File: config.mk
export PLATFORM = asap7
export DESIGN_NAME = time_counter
export DESIGN_NICKNAME = d
export VERILOG_FILES = /design/src/rtl/time_counter.sv
export SDC_FILE = /design/constraint.sdc
export NUM_CORES = 1
export LEC_CHECK = 0
export BUFFER_PORTS_ARGS = -buffer_cell BUFx2_ASAP7_75t_R
export CAP_MARGIN = 10
export CORE_MARGIN = 1.5
export CORE_UTILIZATION = 40
export CORNER = BC
export DETAILED_ROUTE_END_ITERATION = 16
export MAX_ROUTING_LAYER = M5
export PLACE_DENSITY = 0.71
export SLEW_MARGIN = 20
export SYNTH_ARGS = -nofsm -noshare
export SYNTH_HDL_FRONTEND = slang
export SYNTH_SLANG_ARGS = --single-unit
File: constraint.sdc
# times in ps, capacitances in fF
create_clock -name time_clock -period 336 [get_ports time_clock]
set_input_delay 67.2 -clock time_clock [delete_from_list [all_inputs] [get_ports time_clock]]
set_output_delay 67.2 -clock time_clock [all_outputs]
set_load 3 [all_outputs]
File: src/rtl/time_counter.sv
// BCD hh:mm:ss timekeeping core with hour/minute set mode and day-rollover pulse.
// Optional feature: define ALARM_EN to enable the registered alarm-match flag.
module time_counter #(
  parameter int RESET_HOUR = 0,
  parameter int RESET_MIN  = 0
) (
  input  logic       time_clock,
  input  logic       time_reset,
  input  logic       time_tick,
  input  logic       time_mode,
  input  logic       time_inc,
  input  logic [7:0] time_alarm_hh,
  input  logic [7:0] time_alarm_mm,
  output logic [7:0] time_hh,
  output logic [7:0] time_mm,
  output logic [7:0] time_ss,
  output logic [1:0] time_edit,
  output logic       time_day,
  output logic       time_alarm
);

  typedef enum logic [1:0] {
    RUN      = 2'b00,
    SET_HOUR = 2'b01,
    SET_MIN  = 2'b10
  } state_t;

  localparam logic [7:0] RESET_HH_BCD = {4'(RESET_HOUR / 10), 4'(RESET_HOUR % 10)};
  localparam logic [7:0] RESET_MM_BCD = {4'(RESET_MIN / 10), 4'(RESET_MIN % 10)};

  state_t     state_q, state_n;
  logic [7:0] hh_n, mm_n, ss_n;
  logic       day_n;

  // Increments a two-digit BCD value, wrapping to 00 once it equals max.
  function automatic logic [7:0] bcd_inc(input logic [7:0] v, input logic [7:0] max);
    if (v == max)
      return 8'h00;
    else if (v[3:0] == 4'd9)
      return {v[7:4] + 4'd1, 4'd0};
    else
      return {v[7:4], v[3:0] + 4'd1};
  endfunction

  always_comb begin
    // NOTE: every signal gets a default first so no path leaves it unassigned (no latches).
    state_n = state_q;
    hh_n    = time_hh;
    mm_n    = time_mm;
    ss_n    = time_ss;
    day_n   = 1'b0;
    if (time_mode) begin
      // Mode wins: any tick or inc in the same cycle is dropped.
      unique case (state_q)
        RUN:      begin state_n = SET_HOUR; ss_n = 8'h00; end
        SET_HOUR: state_n = SET_MIN;
        default:  begin state_n = RUN; ss_n = 8'h00; end
      endcase
    end else begin
      unique case (state_q)
        RUN: if (time_tick) begin
          ss_n = bcd_inc(time_ss, 8'h59);
          if (time_ss == 8'h59) begin
            mm_n = bcd_inc(time_mm, 8'h59);
            if (time_mm == 8'h59) begin
              hh_n  = bcd_inc(time_hh, 8'h23);
              day_n = (time_hh == 8'h23);
            end
          end
        end
        SET_HOUR: if (time_inc) hh_n = bcd_inc(time_hh, 8'h23);
        default:  if (time_inc) mm_n = bcd_inc(time_mm, 8'h59);
      endcase
    end
  end

  always_ff @(posedge time_clock or negedge time_reset) begin
    if (!time_reset) begin
      state_q <= RUN;
    end else begin
      // NOTE: sequential state uses non-blocking assignments so all flops update together.
      state_q <= state_n;
    end
  end

  always_ff @(posedge time_clock or negedge time_reset) begin
    if (!time_reset) begin
      time_hh  <= RESET_HH_BCD;
      time_mm  <= RESET_MM_BCD;
      time_ss  <= 8'h00;
      time_day <= 1'b0;
    end else begin
      time_hh  <= hh_n;
      time_mm  <= mm_n;
      time_ss  <= ss_n;
      time_day <= day_n;
    end
  end

  assign time_edit = state_q;

`ifdef ALARM_EN
  // Compares the registered time, so the flag trails the minute register by one cycle.
  always_ff @(posedge time_clock or negedge time_reset) begin
    if (!time_reset)
      time_alarm <= 1'b0;
    else
      time_alarm <= (state_q == RUN) && (time_hh == time_alarm_hh) &&
                    (time_mm == time_alarm_mm);
  end
`else
  logic unused_alarm;
  assign unused_alarm = ^{time_alarm_hh, time_alarm_mm};
  assign time_alarm   = 1'b0;
`endif

endmodule

==> results of run 1 <==
-- power breakdown --
group,internal [mW],switching (mW)
Clock,0.0160,0.0348
Combinational,0.140,0.165
Sequential,0.158,0.0546
Total,0.313,0.255
-- area by class of cell --
cell class                 count  area [um2]  share of cell area [%]
multi-input combinational    107        11.1                    39.1
sequential                    27        10.2                    35.9
clock buffer                   4       0.292                    1.02
tie                           28        1.22                    4.30
inverter                      32        1.69                    5.94
tap                           56        1.63                    5.73
timing repair buffer          31        2.26                    7.94
-- registers in the layout, indices dropped and copies added, names as in the netlist --
| register | cells |
|---|---|
| time_edit | 2 |
| time_ss | 8 |
| time_mm | 8 |
| time_day | 1 |
| time_hh | 8 |
-- metrics by stage --
step | total power, mW | util (%) | worst slack [ps] | hold slack, ps | instances
after floorplan | 0.459 | - | 119 | 39.0 | 198
after global placement | 0.520 | 48.6 | 94.0 | 40.3 | 281
after detailed placement | 0.522 | 48.6 | 94.4 | 40.4 | 281
after CTS | 0.572 | 49.1 | 113 | 38.5 | 285
after global routing | 0.591 | 49.1 | 106 | 38.3 | 285
final | 0.568 | 49.1 | 114 | 38.3 | 285
-- worst min path at each step --
stage,slack (ps),start,end
3_5_place_dp,40,time_mm[6],time_mm[6]
4_1_cts,38,time_reset,time_ss[2]
3_3_place_gp,40,time_mm[6],time_mm[6]
2_1_floorplan,39,time_mm[6],time_mm[6]
5_1_grt,38,time_reset,time_ss[2]
6_report,38,time_reset,time_ss[2]
-- critical path: stages (launching register included) --
cell	delay, ps
DFFASRHQNx1	71
INVx1	24
BUFx2	22
-- layer usage --
metal  GRT usage [%]  vias up  routed length [um]
M7                 -        -                   0
M6                 -        0                   0
M5              2.34        0                  21
M4              1.11       20                  27
M3              8.94       95                 204
M2              11.0      941                 177
M1                 -      676                   -
-- kinds of logic (layout without fill, tap and decap cells) --
logic type | after synthesis | in the layout | share of synthesized area, %
AOI/OAI and AO/OA | 45 | 45 | 19.7
xor gates and xnor gates | 7 | 7 | 4.81
buffers and inverters | 36 | 67 | 9.30
DFF | 27 | 27 | 43.3
other | 2 | 28 | 0.370
and+or+nand+nor | 55 | 55 | 22.6
-- cell usage in the layout, fill, tap and decap left out, types with 2 or more instances in the layout --
| cell type | n |
|---|---|
| NAND2x1 | 6 |
| OA211x2 | 4 |
| NOR2x1 | 5 |
| BUFx2 | 35 |
| DFFASRHQNx1 | 27 |
| TIEHIx1 | 27 |
| AO32x1 | 2 |
| AOI21x1 | 4 |
| AO21x2 | 2 |
| OR3x1 | 6 |
| AND5x1 | 3 |
| AO21x1 | 20 |
| INVx2 | 7 |
| OA21x2 | 5 |
| OAI21x1 | 6 |
| INVx4 | 2 |
| AND2x2 | 7 |
| INVx1 | 22 |
| AND3x1 | 9 |
| AND4x1 | 7 |
| OR4x1 | 3 |
| AND4x2 | 5 |
| XNOR2x2 | 6 |
==> impl_metrics.json, run 1 <==
{
  "root_buffer": "BUFx2",
  "p_leak_nw": 14.0,
  "yosysSeqAreaShare_pct": 43.3,
  "required_ps": 269,
  "post_cts_resize_count": 0,
  "detail_route.first_pass.iterations": 2,
  "dp_hpwl_um": 337,
  "tritoncts": "built",
  "rsz0062_at_grt": "false",
  "dieWidth_um": 10.7,
  "cts_made_buffers": 3,
  "wl_per_cell_um": 1.51,
  "routed_wl_um": 431,
  "max_slew_margin_pct": 73.0,
  "drc": 0,
  "vias": 1732,
  "yosysWarnings": 1,
  "ys_types": 33,
  "grt_max_degree": 28,
  "worstMarginPinSlew_ps": 86.3,
  "drtIter0Drc": 58,
  "cp_max_fo": 10,
  "cp-end-kind": "primary output",
  "syn_to_final_growth_pct": 20.3,
  "cts_setup_buffers": 0,
  "fillers": 325,
  "status": "completed",
  "die_h_um": 10.7,
  "die_area_um2": 114,
  "numPortBuffers": 31,
  "post_dp_cell_area_um2": 28.2,
  "period_share_pct": 66.0,
  "rows": 28,
  "grt_pass1_wl_um": 715,
  "syn_area_per_cell_um2": 0.138,
  "fmax_ghz": 4.51,
  "drive_above_1_share_pct": 34.1,
  "grt_use_total_pct": 6.20,
  "cp.arrival_ps": 155,
  "clk_transition_reported_paths_ps": 31,
  "yosys.area.top_type": "DFFASRHQNx1",
  "r2r_cells": 5,
  "synth_cells": 172,
  "power_density_mw_per_mm2": 19900,
  "grt_pass1_vias": 1614,
  "r2r_slack_ps": 116,
  "criticalPathCategory": "register to primary output",
  "start_util_pct": 40.8,
  "synth.most_common_cell": "DFFASRHQNx1",
  "slew_viol_final": 0,
  "ioPinCount": 49,
  "maxCapViolations": 0,
  "critPathCapture": "time_edit[1]",
  "setup_tns_ps": 0,
  "ant_nets": 0,
  "grt_overflow_total": 0,
  "synth_area_leaders": "DFFASRHQNx1 (43%), AO21x1 (7.4%), INVx1 (4.1%)",
  "final.min_clock_period_ps": 222,
  "crit_path_start_kind": "register",
  "fin_worst_skew_ps": 3.36,
  "cts.sinks": 27,
  "final_nets": 251,
  "synth_top_cells_by_count": "DFFASRHQNx1 (27), INVx1 (22), AO21x1 (20), AND3x1 (9)",
  "netlist_area_um2": 23.7,
  "vdd_drop_max_mv": 3.14,
  "synthArstFlopShare_pct": 100,
  "diodes": 0,
  "cts_buffer_depth": 2,
  "hold_viol_final": 0,
  "design_area_um2": 28.5,
  "r2r-start": "time_edit[1]",
  "htreeDepth": 1,
  "finalSetupViolations": 0,
  "clk_latency_ps": 37,
  "gp_congestion": 0.554,
  "vias_per_cell": 6.08,
  "crit_start": "time_edit[1]",
  "holdBufCountCts": 0,
  "synth_ff_type": "DFFASRHQNx1",
  "core_area_um2": 58.0,
  "min_path_type": "input port to async pin",
  "rr_endpoint": "time_hh[7]",
  "synth_seq_cells": 27,
  "yosysTopAreaCellShare_pct": 43.3
}
Power figures use the tool's default switching activity.
==> run 2: changes to the inputs <==
Clock period 336 ps to 210 ps, I/O delays scaled along.
==> impl_metrics.json, run 2 (synthesized netlist as in run 1, its figures left out) <==
{
  "min_path_type": "input port to async pin",
  "numPortBuffers": 31,
  "core_area_um2": 58.0,
  "drc": 0,
  "final.min_clock_period_ps": 205,
  "vdd_drop_max_mv": 4.98,
  "maxCapViolations": 0,
  "route.m4.wl_um": 26,
  "htreeDepth": 1,
  "grt_pass1_wl_um": 709,
  "required_ps": 235,
  "grt_overflow_total": 0,
  "vias": 1808,
  "grt_max_degree": 28,
  "grt_use_total_pct": 6.18,
  "post-route-util_pct": 52.2,
  "dieWidth_um": 10.7,
  "max_slew_margin_pct": 73.2,
  "r2r_slack_ps": 5,
  "rsz0062_at_grt": "false",
  "crit_path_start_kind": "register",
  "root_buffer": "BUFx2",
  "fin_worst_skew_ps": 3.53,
  "ioPinCount": 49,
  "dr.max_layer_used": "M5",
  "start_util_pct": 40.8,
  "grt_pass1_vias": 1695,
  "wl_per_cell_um": 1.46,
  "cts.sinks": 27,
  "die_area_um2": 114,
  "die_h_um": 10.7,
  "rows": 28,
  "final_nets": 271,
  "p_leak_nw": 15.9,
  "hold_viol_final": 0,
  "clk_transition_reported_paths_ps": 32,
  "wirelength_m2_um": 179,
  "worstMarginPinSlew_ps": 85.7,
  "r2r-start": "time_ss[4]",
  "setup_tns_ps": 0,
  "vias_per_cell": 5.93,
  "criticalPathCategory": "register to register",
  "tritoncts": "built",
  "drive_above_1_share_pct": 39.8,
  "rr_endpoint": "time_hh[6]",
  "reg_top3": "time_hh (8), time_mm (8), time_ss (8)",
  "syn_to_final_growth_pct": 27.8,
  "dpl_worst_slack_ps": 3.76,
  "finalSetupViolations": 0,
  "detail_route.first_pass.iterations": 2,
  "period_share_pct": 97.4,
  "cp-end-kind": "register",
  "clk_latency_ps": 37,
  "final_common_cell": "BUFx2",
  "holdWs_ps": 12.6,
  "fin_ws_ps": 5.44,
  "power_density_mw_per_mm2": 31700,
  "cts_buffer_depth": 2,
  "ant_nets": 0,
  "power_mw": 0.959,
  "fmax_ghz": 4.89,
  "slew_viol_final": 0,
  "status": "completed",
  "most-common-layout-cells": "BUFx2 (35), DFFASRHQNx1 (27), TIEHIx1 (27)",
  "routed_wl_um": 444,
  "dp_hpwl_um": 354,
  "holdBufCountCts": 0,
  "cp.arrival_ps": 229,
  "r2r_cells": 6,
  "cp_max_fo": 12,
  "diodes": 0,
  "gp_congestion": 0.548,
  "wl_m3_um": 212,
  "cts_made_buffers": 3,
  "drtIter0Drc": 42
}
-- run 2: repair_timing --
action	4_1_cts	5_1_grt
endpoints found under the setup margin	0	2
setup buffers	0	3
gates resized for setup	0	1
-- run 2: critical path, cell delays in order, from the launching register on --
cell and delay (ps):
DFFASRHQNx1 50, INVx2 12, AND4x1 33, AO21x1 17, OA211x2 34, AND4x2 30
AO21x2 13
-- run 2: metal layers --
metal  vias to the layer above  track usage, %
M1                         717               -
M2                         986            10.4
M3                          86            9.57
M4                          19           0.825
M5                           0            2.34
M6                           0               -
M7                           -               -
-- run 2: layout make-up --
type / count / area, um2
Fill cell: 331 / 27.7
Multi-Input combinational cell: 107 / 11.2
Sequential cell: 27 / 10.2
Timing Repair Buffer: 51 / 4.01
Inverter: 32 / 1.69
Tap cell: 56 / 1.63
Tie cell: 28 / 1.22
Clock buffer: 4 / 0.292
-- run 2: worst max path at each step --
| stage | cells after the start | from | slack [ps] | endpoint |
|---|---|---|---|---|
| floorplan | 7 | time_ss[0] | 4 | time_hh[6] |
| detailed placement | 7 | time_mode | 4 | time_hh[7] |
| global placement | 7 | time_mode | 4 | time_hh[7] |
| global route | 6 | time_ss[3] | 2 | time_hh[6] |
| CTS | 6 | time_ss[3] | 3 | time_hh[6] |
| finish | 6 | time_ss[4] | 5 | time_hh[6] |
-- run 2: where the power goes --
group / internal, mW / switching (mW) / leakage (nW)
sequential: 0.252 / 0.0667 / 3.01
clock: 0.0257 / 0.0549 / 0.174
combinational: 0.265 / 0.295 / 12.8
-- run 2: through the flow --
step           cell area [um2]  cells
3_5_place_dp              29.7    298
6_report                  30.2    305
2_1_floorplan             24.8    198
4_1_cts                   30.0    302
3_3_place_gp              29.7    298
5_1_grt                   30.2    305
==> run 3: changes to the inputs <==
==> constraint.sdc (replaced) <==
# times in ps, capacitances in fF
create_clock -name time_clock -period 210 [get_ports time_clock]
set_input_delay 31.5 -clock time_clock [delete_from_list [all_inputs] [get_ports time_clock]]
set_output_delay 31.5 -clock time_clock [all_outputs]
set_load 3 [all_outputs]
==> impl_metrics.json, run 3 (synthesized netlist as in run 1, its figures left out) <==
{
  "vias_per_cell": 6.06,
  "most-common-layout-cells": "BUFx2 (34), DFFASRHQNx1 (27), TIEHIx1 (27)",
  "grt_overflow_total": 0,
  "maxCapViolations": 0,
  "period_share_pct": 97.7,
  "grt_max_degree": 28,
  "die_area_um2": 114,
  "cp-end-kind": "register",
  "clk_transition_reported_paths_ps": 35,
  "post_cts_resize_count": 0,
  "p_leak_nw": 15.8,
  "start_util_pct": 40.8,
  "cts_made_buffers": 3,
  "htreeDepth": 1,
  "die_h_um": 10.7,
  "dieWidth_um": 10.7,
  "cts_setup_buffers": 0,
  "instances_no_fill": 303,
  "drtIter0Drc": 43,
  "post-route-util_pct": 51.9,
  "power_mw": 0.956,
  "reg_top3": "time_hh (8), time_mm (8), time_ss (8)",
  "final_nets": 269,
  "dp_hpwl_um": 362,
  "placedCellCount": 295,
  "drive_above_1_share_pct": 38.9,
  "final_common_cell": "BUFx2",
  "post_dp_cell_area_um2": 29.4,
  "drc": 0,
  "cp.arrival_ps": 232,
  "ioPinCount": 49,
  "fmax_ghz": 4.87,
  "max_slew_margin_pct": 72.4,
  "criticalPathCategory": "register to register",
  "vias": 1836,
  "core_area_um2": 58.0,
  "detail_route.first_pass.iterations": 3,
  "vdd_drop_max_mv": 5.37,
  "setup_tns_ps": 0,
  "worstMarginPinSlew_ps": 88.5,
  "cts.sinks": 27,
  "holdBufCountCts": 0,
  "design_area_um2": 30.1,
  "diodes": 0,
  "status": "completed",
  "power_density_mw_per_mm2": 31800,
  "min_path_type": "input port to async pin",
  "numPortBuffers": 31,
  "rows": 28,
  "fillers": 348,
  "slew_viol_final": 0,
  "register_area_um2": 10.2,
  "cp_max_fo": 12,
  "grt_use_total_pct": 6.37,
  "ant_nets": 0,
  "multiInputGateArea_um2": 11.1,
  "required_ps": 236,
  "root_buffer": "BUFx2",
  "finalSetupViolations": 0,
  "worst_path_max_delay_cell": "DFFASRHQNx1",
  "gp_congestion": 0.554,
  "path_cells": "INVx2 -> AND4x1 -> AO21x1 -> OA211x2 -> AND4x2 -> AO21x2",
  "cts_buffer_depth": 2,
  "final.min_clock_period_ps": 205,
  "max_stage_delay_ps": 55,
  "routed_wl_um": 449,
  "clk_latency_ps": 38,
  "syn_to_final_growth_pct": 27.1,
  "grt_pass1_wl_um": 723,
  "fin_worst_skew_ps": 3.69,
  "crit_path_start_kind": "register",
  "tritoncts": "built",
  "rsz0062_at_grt": "false",
  "wl_per_cell_um": 1.48,
  "grt_pass1_vias": 1648,
  "hold_viol_final": 0
}
-- run 3: cell count changes in the layout (fill, tap and decap cells not counted) --
cell	delta
BUFx3	-2
BUFx2	-1
AND4x1	+1
INVx4	+1
AND4x2	-1
-- run 3: path summary, 6_finish.rpt --
kind                             from    endpoint  slack (ps)  cells after the start
max                        time_ss[3]  time_hh[6]           5                      6
min                        time_reset  time_ss[2]         0.5                      1
max reg2reg                time_ss[3]  time_hh[6]           5                      6
min reg2reg                time_mm[6]  time_mm[6]          42                      1
max in group asynchronous  time_reset  time_mm[5]         187                      1
min in group time_clock     time_mode  time_ss[2]          24                      3
-- run 3: layer usage --
layer | vias up | track usage, % | wire [um]
M2 | 1002 | 11.2 | 184
M3 | 101 | 9.41 | 213
M6 | 0 | - | 0
M7 | - | - | 0
M1 | 713 | - | -
M5 | 0 | 2.34 | 24
M4 | 20 | 0.968 | 27
-- run 3: cell type report --
class	instances	area share (%)
multi-input cells	107	37.1
flip-flops and latches	27	34.0
repair buffers	49	12.8
inverters	32	5.63
well taps	56	5.43
tie cells	28	4.07
clock buffers	3	0.727
clock inverters	1	0.291
-- run 3: report_power, final --
group          internal, mW  switching (mW)  total (mW)
registers             0.252          0.0673       0.320
logic                 0.258           0.294       0.552
clock network        0.0232          0.0613      0.0845
total                 0.534           0.422       0.956
-- run 3: critical path: cells and delay by family (launching register included) --
family | cells | cell delay [ps]
simple gates | 2 | 64
compound gates | 3 | 61
flops | 1 | 55
buf+inv | 1 | 10
-- run 3: stage by stage --
step | setup slack, ps | hold slack [ps]
CTS | 4.67 | 1.24
detailed placement | 10.5 | 41.0
floorplan | 3.64 | 14.6
finish | 4.82 | 0.502
global placement | 10.5 | 40.3
global route | 2.37 | 1.27
